`config.mk`:
```
export PLATFORM = ihp-sg13g2
export DESIGN_NAME = phys_free_list
export DESIGN_NICKNAME = d
export VERILOG_FILES = /design/src/rtl/phys_free_list.sv
export SDC_FILE = /design/constraint.sdc
export NUM_CORES = 1
export LEC_CHECK = 0
export BUFFER_PORTS_ARGS = -buffer_cell sg13g2_buf_2
export CORE_UTILIZATION = 30
export DETAILED_ROUTE_END_ITERATION = 12
export GPL_TIMING_DRIVEN = 1
export SLEW_MARGIN = 20
export SYNTH_ARGS = -nofsm -noshare
export SYNTH_HDL_FRONTEND = slang
export SYNTH_SLANG_ARGS = --single-unit
```
`constraint.sdc`:
```
create_clock -name i_clk -period 3.45 [get_ports i_clk]
set_input_delay 0.345 -clock i_clk [delete_from_list [all_inputs] [get_ports i_clk]]
set_output_delay 0.345 -clock i_clk [all_outputs]
set_load 0.03 [all_outputs]
```
`src/rtl/phys_free_list.sv`:
```
// phys_free_list: circular FIFO of free physical register tags feeding rename and refilled by retire
module phys_free_list #(
   parameter int NUM_PREGS = 64,
   parameter int NUM_AREGS = 32,
   parameter int TAG_W     = 6
) (
   input  logic             i_clk,
   input  logic             i_rst_n,
   input  logic [1:0]       i_alloc_req,
   output logic             o_alloc_gnt,
   output logic [TAG_W-1:0] o_alloc_tag0,
   output logic [TAG_W-1:0] o_alloc_tag1,
   input  logic [1:0]       i_rel_valid,
   input  logic [TAG_W-1:0] i_rel_tag0,
   input  logic [TAG_W-1:0] i_rel_tag1,
   output logic [5:0]       o_free_count,
   output logic             o_empty,
   output logic             o_full,
   output logic             o_overflow_err
);
   localparam int DEPTH = NUM_PREGS - NUM_AREGS;
   localparam int PTR_W = $clog2(DEPTH);

   logic [TAG_W-1:0] r_fifo [DEPTH];
   logic [PTR_W-1:0] r_head, r_tail;
   logic [5:0]       r_count;
   logic             r_err;

   logic [1:0]       w_n_req, w_n_pop, w_n_rel, w_n_acc;
   logic [5:0]       w_room;
   logic [TAG_W-1:0] w_push0;

   // grant, release acceptance and lane compaction
   always_comb begin
      w_n_req     = {1'b0, i_alloc_req[0]} + {1'b0, i_alloc_req[1]};
      w_n_rel     = {1'b0, i_rel_valid[0]} + {1'b0, i_rel_valid[1]};
      o_alloc_gnt = (w_n_req != 2'd0) && (r_count >= 6'(w_n_req));
      w_n_pop     = o_alloc_gnt ? w_n_req : 2'd0;
      w_room      = 6'(DEPTH) - r_count + 6'(w_n_pop);
      w_n_acc     = (6'(w_n_rel) > w_room) ? w_room[1:0] : w_n_rel;
      w_push0     = i_rel_valid[0] ? i_rel_tag0 : i_rel_tag1;
   end

   assign o_alloc_tag0   = r_fifo[r_head];
   assign o_alloc_tag1   = r_fifo[r_head + PTR_W'(1)];
   assign o_free_count   = r_count;
   assign o_empty        = (r_count == 6'd0);
   assign o_full         = (r_count == 6'(DEPTH));
   assign o_overflow_err = r_err;

   // pointer, count and storage update; reset refills with tags not mapped by the RAT
   always_ff @(posedge i_clk or negedge i_rst_n) begin
      if (!i_rst_n) begin
         r_head  <= '0;
         r_tail  <= '0;
         r_count <= 6'(DEPTH);
         r_err   <= 1'b0;
         for (int i = 0; i < DEPTH; i++) r_fifo[i] <= TAG_W'(NUM_AREGS + i);
      end else begin
         r_head  <= r_head + PTR_W'(w_n_pop);
         r_tail  <= r_tail + PTR_W'(w_n_acc);
         r_count <= r_count - 6'(w_n_pop) + 6'(w_n_acc);
         if (w_n_acc != w_n_rel) r_err <= 1'b1;
         if (w_n_acc != 2'd0) r_fifo[r_tail] <= w_push0;
         if (w_n_acc == 2'd2) r_fifo[r_tail + PTR_W'(1)] <= i_rel_tag1;
      end
   end
endmodule

```
Word level (Yosys, flattened, before mapping) --
Cells that the tools add are included. Widths: inputs -> output; s select.
Word-level totals: register bits after elaboration 209, input bits 18, output and inout port bits 22, logic and storage cells 84
Operators by class: add/sub/neg operators 10, magnitude comparators 8, equal/unequal tests 3, muxes and demuxes 17, bitwise gates (word level) 4, reduce and logical (&&, ||, !) cells 6
Operator list (number):
- $bwmux 192 | 2
- $mux 192 | 2
- $bmux 6 s5 | 2
- $demux 6 s5 | 2
- $mux 6 | 7
- $ge 6x6->1 const B | 4
- $not 5->6 | 4
- $add 6x2->6 | 2
- $lt 6x1->1 const B | 2
- $add 5x1->5 const B | 2
- $add 5x2->5 | 2
- $eq 6x6->1 const B | 1
- $ge 6x2->1 | 1
- $gt 2x6->1 | 1
- $logic_not 6->1 | 1
- $sub 6x2->6 | 1
- $sub 6x6->6 const A | 1
- $add 1x1->2 | 2
- $mux 2 | 2
- $reduce_bool 2->1 | 2
- $logic_and 1x1->1 | 3
- $eq 2x2->1 const B | 1
- $ne 2x2->1 | 1

Logic depth before layout (Yosys ltp) --
Gate-level depths: netlist of run 1.
word-level depth 11, gate-level depth with buffers 13, depth with buffers taken out 8

Worst setup path before layout of run 1 --
OpenSTA, ideal clock, no wires.
path kind register to output, start point register r_head[1], end point output o_alloc_tag1[2], data arrival time 1478 ps, data required time 3105 ps, setup slack 1627 ps, stages on the path, launching flop included 8, buffers on the path 4, cell sequence dfrbpq_1 > buf_2 > buf_2 > buf_1 > buf_1 > mux4_1 > mux4_1 > o21ai_1
Between the ends: word-level cells in the longest chain between the ends 5
RTL lines:
- start, declared | RTL line 25 | logic [PTR_W-1:0] r_head, r_tail;
- start signal, assigned | RTL line 60 | r_head <= r_head + PTR_W'(w_n_pop);
- $add 5x1->5 | RTL line 45 | assign o_alloc_tag1 = r_fifo[r_head + PTR_W'(1)];
- $not 5->6 (not written as such) | RTL line 45
- $bmux 6 s5 | RTL line 45
- $mux 6 (not written as such) (2 in a row) | RTL line 45
- end, declared | RTL line 12 | output logic [TAG_W-1:0] o_alloc_tag1,
Every way passes these cells. The select of a mux whose other input is x is not followed.

Worst setup path after layout of run 1 --
Same ends and word-level chain as after synthesis.

==> results of run 1 <==
-- cells by family after synthesis --
| logic type | Yosys count | synth area share |
|---|---|---|
| AND/OR/NAND/NOR | 360 | 0.129 |
| flip-flops | 209 | 0.442 |
| AO/OA/AOI/OAI | 370 | 0.159 |
| XOR/XNOR | 20 | 0.0125 |
| multiplexers | 145 | 0.167 |
| buffers and inverters | 273 | 0.0906 |
-- sequential cells by signal, summed over array words and instances (netlist names) --
signal,cells
o_overflow_err,1
r_head,5
r_fifo,192
r_tail,5
o_free_count,6
-- metal layers --
| metal | global-route usage | up-vias | routed length (um) |
|---|---|---|---|
| Metal4 | 0.00901 | 13 | 4640 |
| Metal1 | - | 5197 | - |
| Metal3 | 0.116 | 481 | 24900 |
| Metal5 | 0.000280 | - | 173 |
| Metal2 | 0.188 | 5299 | 29100 |
-- path summary, 6_finish.rpt --
path                            startpoint              end  slack (ps)  cells past startpoint
max                              r_head[1]  o_alloc_tag1[2]         690                     13
min                             r_fifo[26]       r_fifo[26]         280                      2
max reg2reg                o_free_count[3]      r_fifo[110]         780                     10
min reg2reg                     r_fifo[26]       r_fifo[26]         280                      2
max in group asynchronous          i_rst_n      r_fifo[136]        2010                      5
min in group asynchronous          i_rst_n        r_head[0]         360                      1
-- where the power goes --
group | switching, uW | internal [uW]
sequential | 626 | 4750
clock | 752 | 1430
combinational | 3130 | 2370
total | 4500 | 8550
-- worst min-delay path, delay by kind of cell (launching register included) --
family          cells  cell delay, ps
compound gates      1              40
flops               1             170
buf+inv             1              40
-- per-stage QoR --
step,total power (uW),hold slack (ps),instance area (um2),cells
4_1_cts,13000,285,24800,1462
3_3_place_gp,10700,274,23200,1427
6_report,13100,285,24800,1462
2_1_floorplan,9130,260,23200,1377
5_1_grt,13600,291,24800,1462
3_5_place_dp,10800,278,23200,1427
-- layout by cell type, fill, tap and decap left out, drive strengths merged --
cell,instances
a21oi,91
a22oi,128
a21o,9
nor2,80
or3,1
nor4,3
nand3b,4
xnor2,15
nand4,10
nor3,9
or2,9
mux2,83
or4,1
and2,35
nor2b,10
nand3,12
mux4,62
inv,137
a221oi,6
dfrbpq,209
nand2b,11
xor2,5
nand2,168
buf,221
o21ai,136
and3,4
and4,3
-- final cells by class --
type	instances	share of cell area
Multi-Input combinational cell	895	0.437
Clock inverter	1	0.000220
Inverter	136	0.0299
Timing Repair Buffer	187	0.0577
Clock buffer	34	0.0622
Sequential cell	209	0.413
-- cell usage after synthesis (11+ instances only) --
cell,instances,area (um2)
a21oi_1,83,753
a22oi_1,128,1390
and2_1,35,318
buf_1,72,523
buf_2,37,336
buf_4,20,290
dfrbpq_1,209,10200
inv_1,136,740
mux2_1,83,1510
mux4_1,62,2360
nand2_1,153,1110
nand2_2,15,163
nand2b_1,11,99.8
nand3_1,12,109
nor2_1,80,581
o21ai_1,136,1230
xnor2_1,15,218
==> flow_metrics.py, run 1 <==
metrics = {
    "cts": {
        "cts.sinks": 209,
        "cts_made_buffers": 32,
        "hold_buffers": 0,
        "cts_root_buf": "buf_16",
        "path_clk_slew_ps": 30,
        "cts_resized": 0,
        "insertion_delay_ps": 250,
        "htreeDepth": 2,
        "clock_path_buffers": 3,
        "cts_tree": "built",
        "cts_setup_buffers": 0,
    },
    "worst_setup_path": {
        "cp_top_family": "buffers and inverters",
        "worst-setup-path-type": "reg -> out",
        "critical_path_required_ps": 3110,
        "endpoint_kind": "output pin",
        "arrival_ps": 2420,
        "critPathBufInv": 5,
        "cpPeakStageDelay_ps": 290,
        "crit_fanout": 8,
        "crit_chain": "buf_1, buf_1, buf_1, buf_1, nand2_1, o21ai_1, a22oi_1, nor2_1, a221oi_1, a21oi_1, nand2_1, o21ai_1, buf_2",
        "cp_common_cell": "buf_1",
        "start_kind": "register",
        "crit_slowest_cell": "dfrbpq_1",
    },
    "timing": {
        "setup_ws_ps": 689,
        "min_period_ps": 2760,
        "slew_headroom": 0.669,
        "fin_crit_sh": 0.800,
        "rsz0062_at_grt": "false",
        "fmax_mhz": 362,
        "finalMaxSlewViolations": 0,
        "fin_setup_tns_ps": 0,
        "fin_worst_skew_ps": 5.34,
        "worst_pin_slew_ps": 831,
        "finalSetupViolCount": 0,
        "hold_viol": 0,
        "fanout_violations": 0,
    },
    "detailed_routing": {
        "wirelength_um": 58900,
        "dr.pass1.iters": 5,
        "initialDrtViolationCount": 1032,
        "drc_errors": 0,
        "postRouteAntennaNets": 0,
        "via_count": 11000,
        "routedWlPerCell_um": 40.3,
        "vias_per_cell": 7.52,
    },
    "layout": {
        "n_antenna_cell": 0,
        "nets": 1479,
        "multi_input_area_um2": 10800,
        "synthToLayoutAreaGrowth_pct": 6.98,
        "seq_area_um2": 10200,
        "num-fill-cells": 4920,
        "final_util": 0.324,
        "drive_gt1_frac": 0.0684,
    },
    "place": {
        "hpwl_um": 46400,
        "io_buffers": 39,
        "globalplace.congestion": 0.529,
        "post-place-ws_ps": 687,
    },
    "yosys": {
        "synth.ff_latch_count": 209,
        "avgSynthCellArea_um2": 16.8,
        "ys_seq_area_frac": 0.442,
        "synth_fp_nets": 1395,
        "yosys_warnings": 1,
        "synth_area_um2": 23200,
        "ys_types": 35,
        "synthFlopType": "dfrbpq_1",
        "synthCells": 1377,
    },
    "flow_run": {
        "cap_viol_max_count": 0,
    },
    "global_routing": {
        "grt_pass1_vias": 10600,
        "grt_start_max_net_pins": 9,
        "grt_antenna_before_repair": 0,
        "grt_usage": 0.0763,
        "grt_pass1_wl_um": 84700,
        "grt.overflow.total": 0,
    },
    "power_and_ir_drop": {
        "peakVddDrop_uv": 10000,
        "p_leak_uw": 3.38,
        "p_per_area_nw_per_um2": 527,
    },
    "run_status": {
        "status": "finished, final reports clean",
    },
    "die": {
        "core_area_um2": 76600,
        "start_util": 0.303,
        "rows": 73,
        "die_w_um": 313,
        "die_area_um2": 97900,
        "nWellTaps": 0,
        "die_y_um": 313,
        "io_pins": 40,
    },
    "min_path": {
        "min_path_type": "reg -> reg",
    },
}
No activity file was read; power rests on OpenSTA's default activity.
==> run 2: changes to the inputs <==
clock period = 2.59 ns   (was 3.45 ns; I/O delays follow)
==> run 2 against run 1 <==
Non-clock buffer count increased by 23; via count grew 1.9%; utilization rose by 0.27 points; cell count increased by 1.6%; worst hold slack got worse by 60 ps; sequential share of layout area down 0.34 points; wire length is 0.25% lower; cell area is 0.83% higher; die area is the same; clock power increased by 33%; first-iteration DRC count fell by 14%; critical path type unchanged; largest cell class unchanged; highest routed layer unchanged.
==> flow_metrics.py, run 2 (synthesis gave the netlist of run 1 again) <==
metrics = {
    "worst_setup_path": {
        "reg2reg_to": "r_fifo[111]",
        "cp_top_family": "XOR/XNOR gates",
        "endpoint_kind": "output pin",
        "crit_chain": "buf_1, nand2_1, xnor2_1, nor4_1, a21oi_1, mux4_1, buf_2",
        "cpPeakStageDelay_ps": 440,
        "critPathBufInv": 2,
        "rrSetupSlack_ps": 200,
        "r2r_start": "o_free_count[3]",
        "crit_slowest_cell": "xnor2_1",
        "start_kind": "register",
        "reg2reg_depth": 11,
        "critical_path_required_ps": 2330,
        "worst-setup-path-type": "reg -> out",
        "arrival_ps": 2190,
        "crit_fanout": 8,
    },
    "cts": {
        "hold_buffers": 0,
        "cts.sinks": 209,
        "insertion_delay_ps": 260,
        "cts_resized": 0,
        "cts_root_buf": "buf_16",
        "htreeDepth": 2,
        "path_clk_slew_ps": 30,
        "clock_path_buffers": 3,
        "cts_made_buffers": 32,
        "cts_setup_buffers": 0,
        "cts_tree": "built",
    },
    "detailed_routing": {
        "drc_errors": 0,
        "wirelength_um": 58700,
        "initialDrtViolationCount": 892,
        "dr.pass1.iters": 5,
        "postRouteAntennaNets": 0,
        "routedWlPerCell_um": 39.5,
        "via_count": 11200,
        "vias_per_cell": 7.54,
    },
    "timing": {
        "slew_headroom": 0.680,
        "fin_setup_tns_ps": 0,
        "setup_ws_ps": 137,
        "fin_worst_skew_ps": 8.92,
        "finalMaxSlewViolations": 0,
        "fanout_violations": 0,
        "min_period_ps": 2450,
        "finalSetupViolCount": 0,
        "rsz0062_at_grt": "false",
        "fmax_mhz": 408,
        "hold_viol": 0,
        "fin_crit_sh": 0.947,
        "worst_pin_slew_ps": 802,
    },
    "global_routing": {
        "grt_start_max_net_pins": 9,
        "grt_usage": 0.0773,
        "grt_pass1_vias": 11000,
        "grt.overflow.total": 0,
        "grt_antenna_before_repair": 0,
        "grt_pass1_wl_um": 86500,
    },
    "layout": {
        "top_register": "r_fifo",
        "largest_reg_flops": 192,
        "synthToLayoutAreaGrowth_pct": 7.88,
        "most-common-layout-cells": "209 x dfrbpq_1, 157 x buf_1, 153 x nand2_1, 137 x inv_1, 136 x o21ai_1",
        "n_antenna_cell": 0,
        "nets": 1502,
        "final_common_cell": "dfrbpq_1",
        "drive_gt1_frac": 0.0761,
    },
    "min_path": {
        "min_path_type": "in -> async",
    },
    "die": {
        "start_util": 0.303,
        "rows": 73,
        "die_w_um": 313,
        "die_y_um": 313,
        "io_pins": 40,
        "core_area_um2": 76600,
        "nWellTaps": 0,
        "die_area_um2": 97900,
    },
    "place": {
        "globalplace.congestion": 0.534,
        "post-place-ws_ps": 199,
        "io_buffers": 39,
        "hpwl_um": 46300,
    },
    "flow_run": {
        "cap_viol_max_count": 0,
    },
    "power_and_ir_drop": {
        "p_int_uw": 11400,
        "pwr-share-clk": 0.167,
        "p_per_area_nw_per_um2": 699,
        "p_seq_frac": 0.408,
        "p_leak_uw": 3.37,
        "report.power.total_uw": 17500,
        "swShare": 0.345,
        "power.switching_uw": 6030,
        "combPwrFrac": 0.426,
        "peakVddDrop_uv": 10100,
    },
    "run_status": {
        "status": "finished, final reports clean",
    },
}
-- run 2: cell types whose count changed in the layout (fill, tap and decap cells not counted), sizes merged --
cell and change:
buf +23
-- run 2: layout make-up --
type	count	area [um2]
fill	4933	51600
multi-input combinational	895	10800
sequential	209	10200
timing repair buffer	210	1640
clock buffer	34	1540
inverter	136	740
clock inverter	1	5.44
-- run 2: worst max path at each step --
stage	startpoint	endpoint	cells past startpoint
2_1_floorplan	r_head[1]	o_alloc_tag1[2]	7
3_3_place_gp	i_alloc_req[0]	r_fifo[65]	8
3_5_place_dp	i_alloc_req[0]	r_fifo[65]	8
4_1_cts	r_head[0]	o_alloc_tag1[2]	7
5_1_grt	r_head[2]	o_alloc_tag1[4]	8
6_report	r_head[0]	o_alloc_tag1[4]	7
-- run 2: metal layers --
| metal | vias up | GRT usage | wire length (um) |
|---|---|---|---|
| Metal2 | 5433 | 0.191 | 28800 |
| Metal1 | 5239 | - | - |
| Metal3 | 522 | 0.119 | 25400 |
| Metal5 | - | 0.000665 | 143 |
| Metal4 | 9 | 0.00585 | 4370 |
-- run 2: power groups by stage --
| stage | Clock [uW] | Sequential (uW) | Combinational [uW] |
|---|---|---|---|
| after floorplan | 0 | 6750 | 5410 |
| final | 2910 | 7130 | 7440 |
| after global placement | 0 | 7110 | 7220 |
| after CTS | 2910 | 7120 | 7360 |
| after global routing | 3020 | 7240 | 8010 |
| after detailed placement | 0 | 7150 | 7320 |
-- run 2: worst reg2reg max path, stage delays in order, from the launching register on --
cell      delay, ps
dfrbpq_1        180
buf_1           140
nor3_2          140
nand2_1         100
a221oi_1        400
a21oi_2         230
and2_1          140
buf_1           140
buf_1           170
nand2_1          70
o21ai_1         370
a22oi_1         180
-- run 2: metrics by stage --
stage                     hold slack, ps  std cells  instance area (um2)   util
after floorplan                      260       1377                23200      -
after global placement               273       1450                23400  0.306
after detailed placement             276       1450                23400  0.306
after CTS                            194       1485                25000  0.327
after global routing                 205       1485                25000  0.327
final                                225       1485                25000  0.327
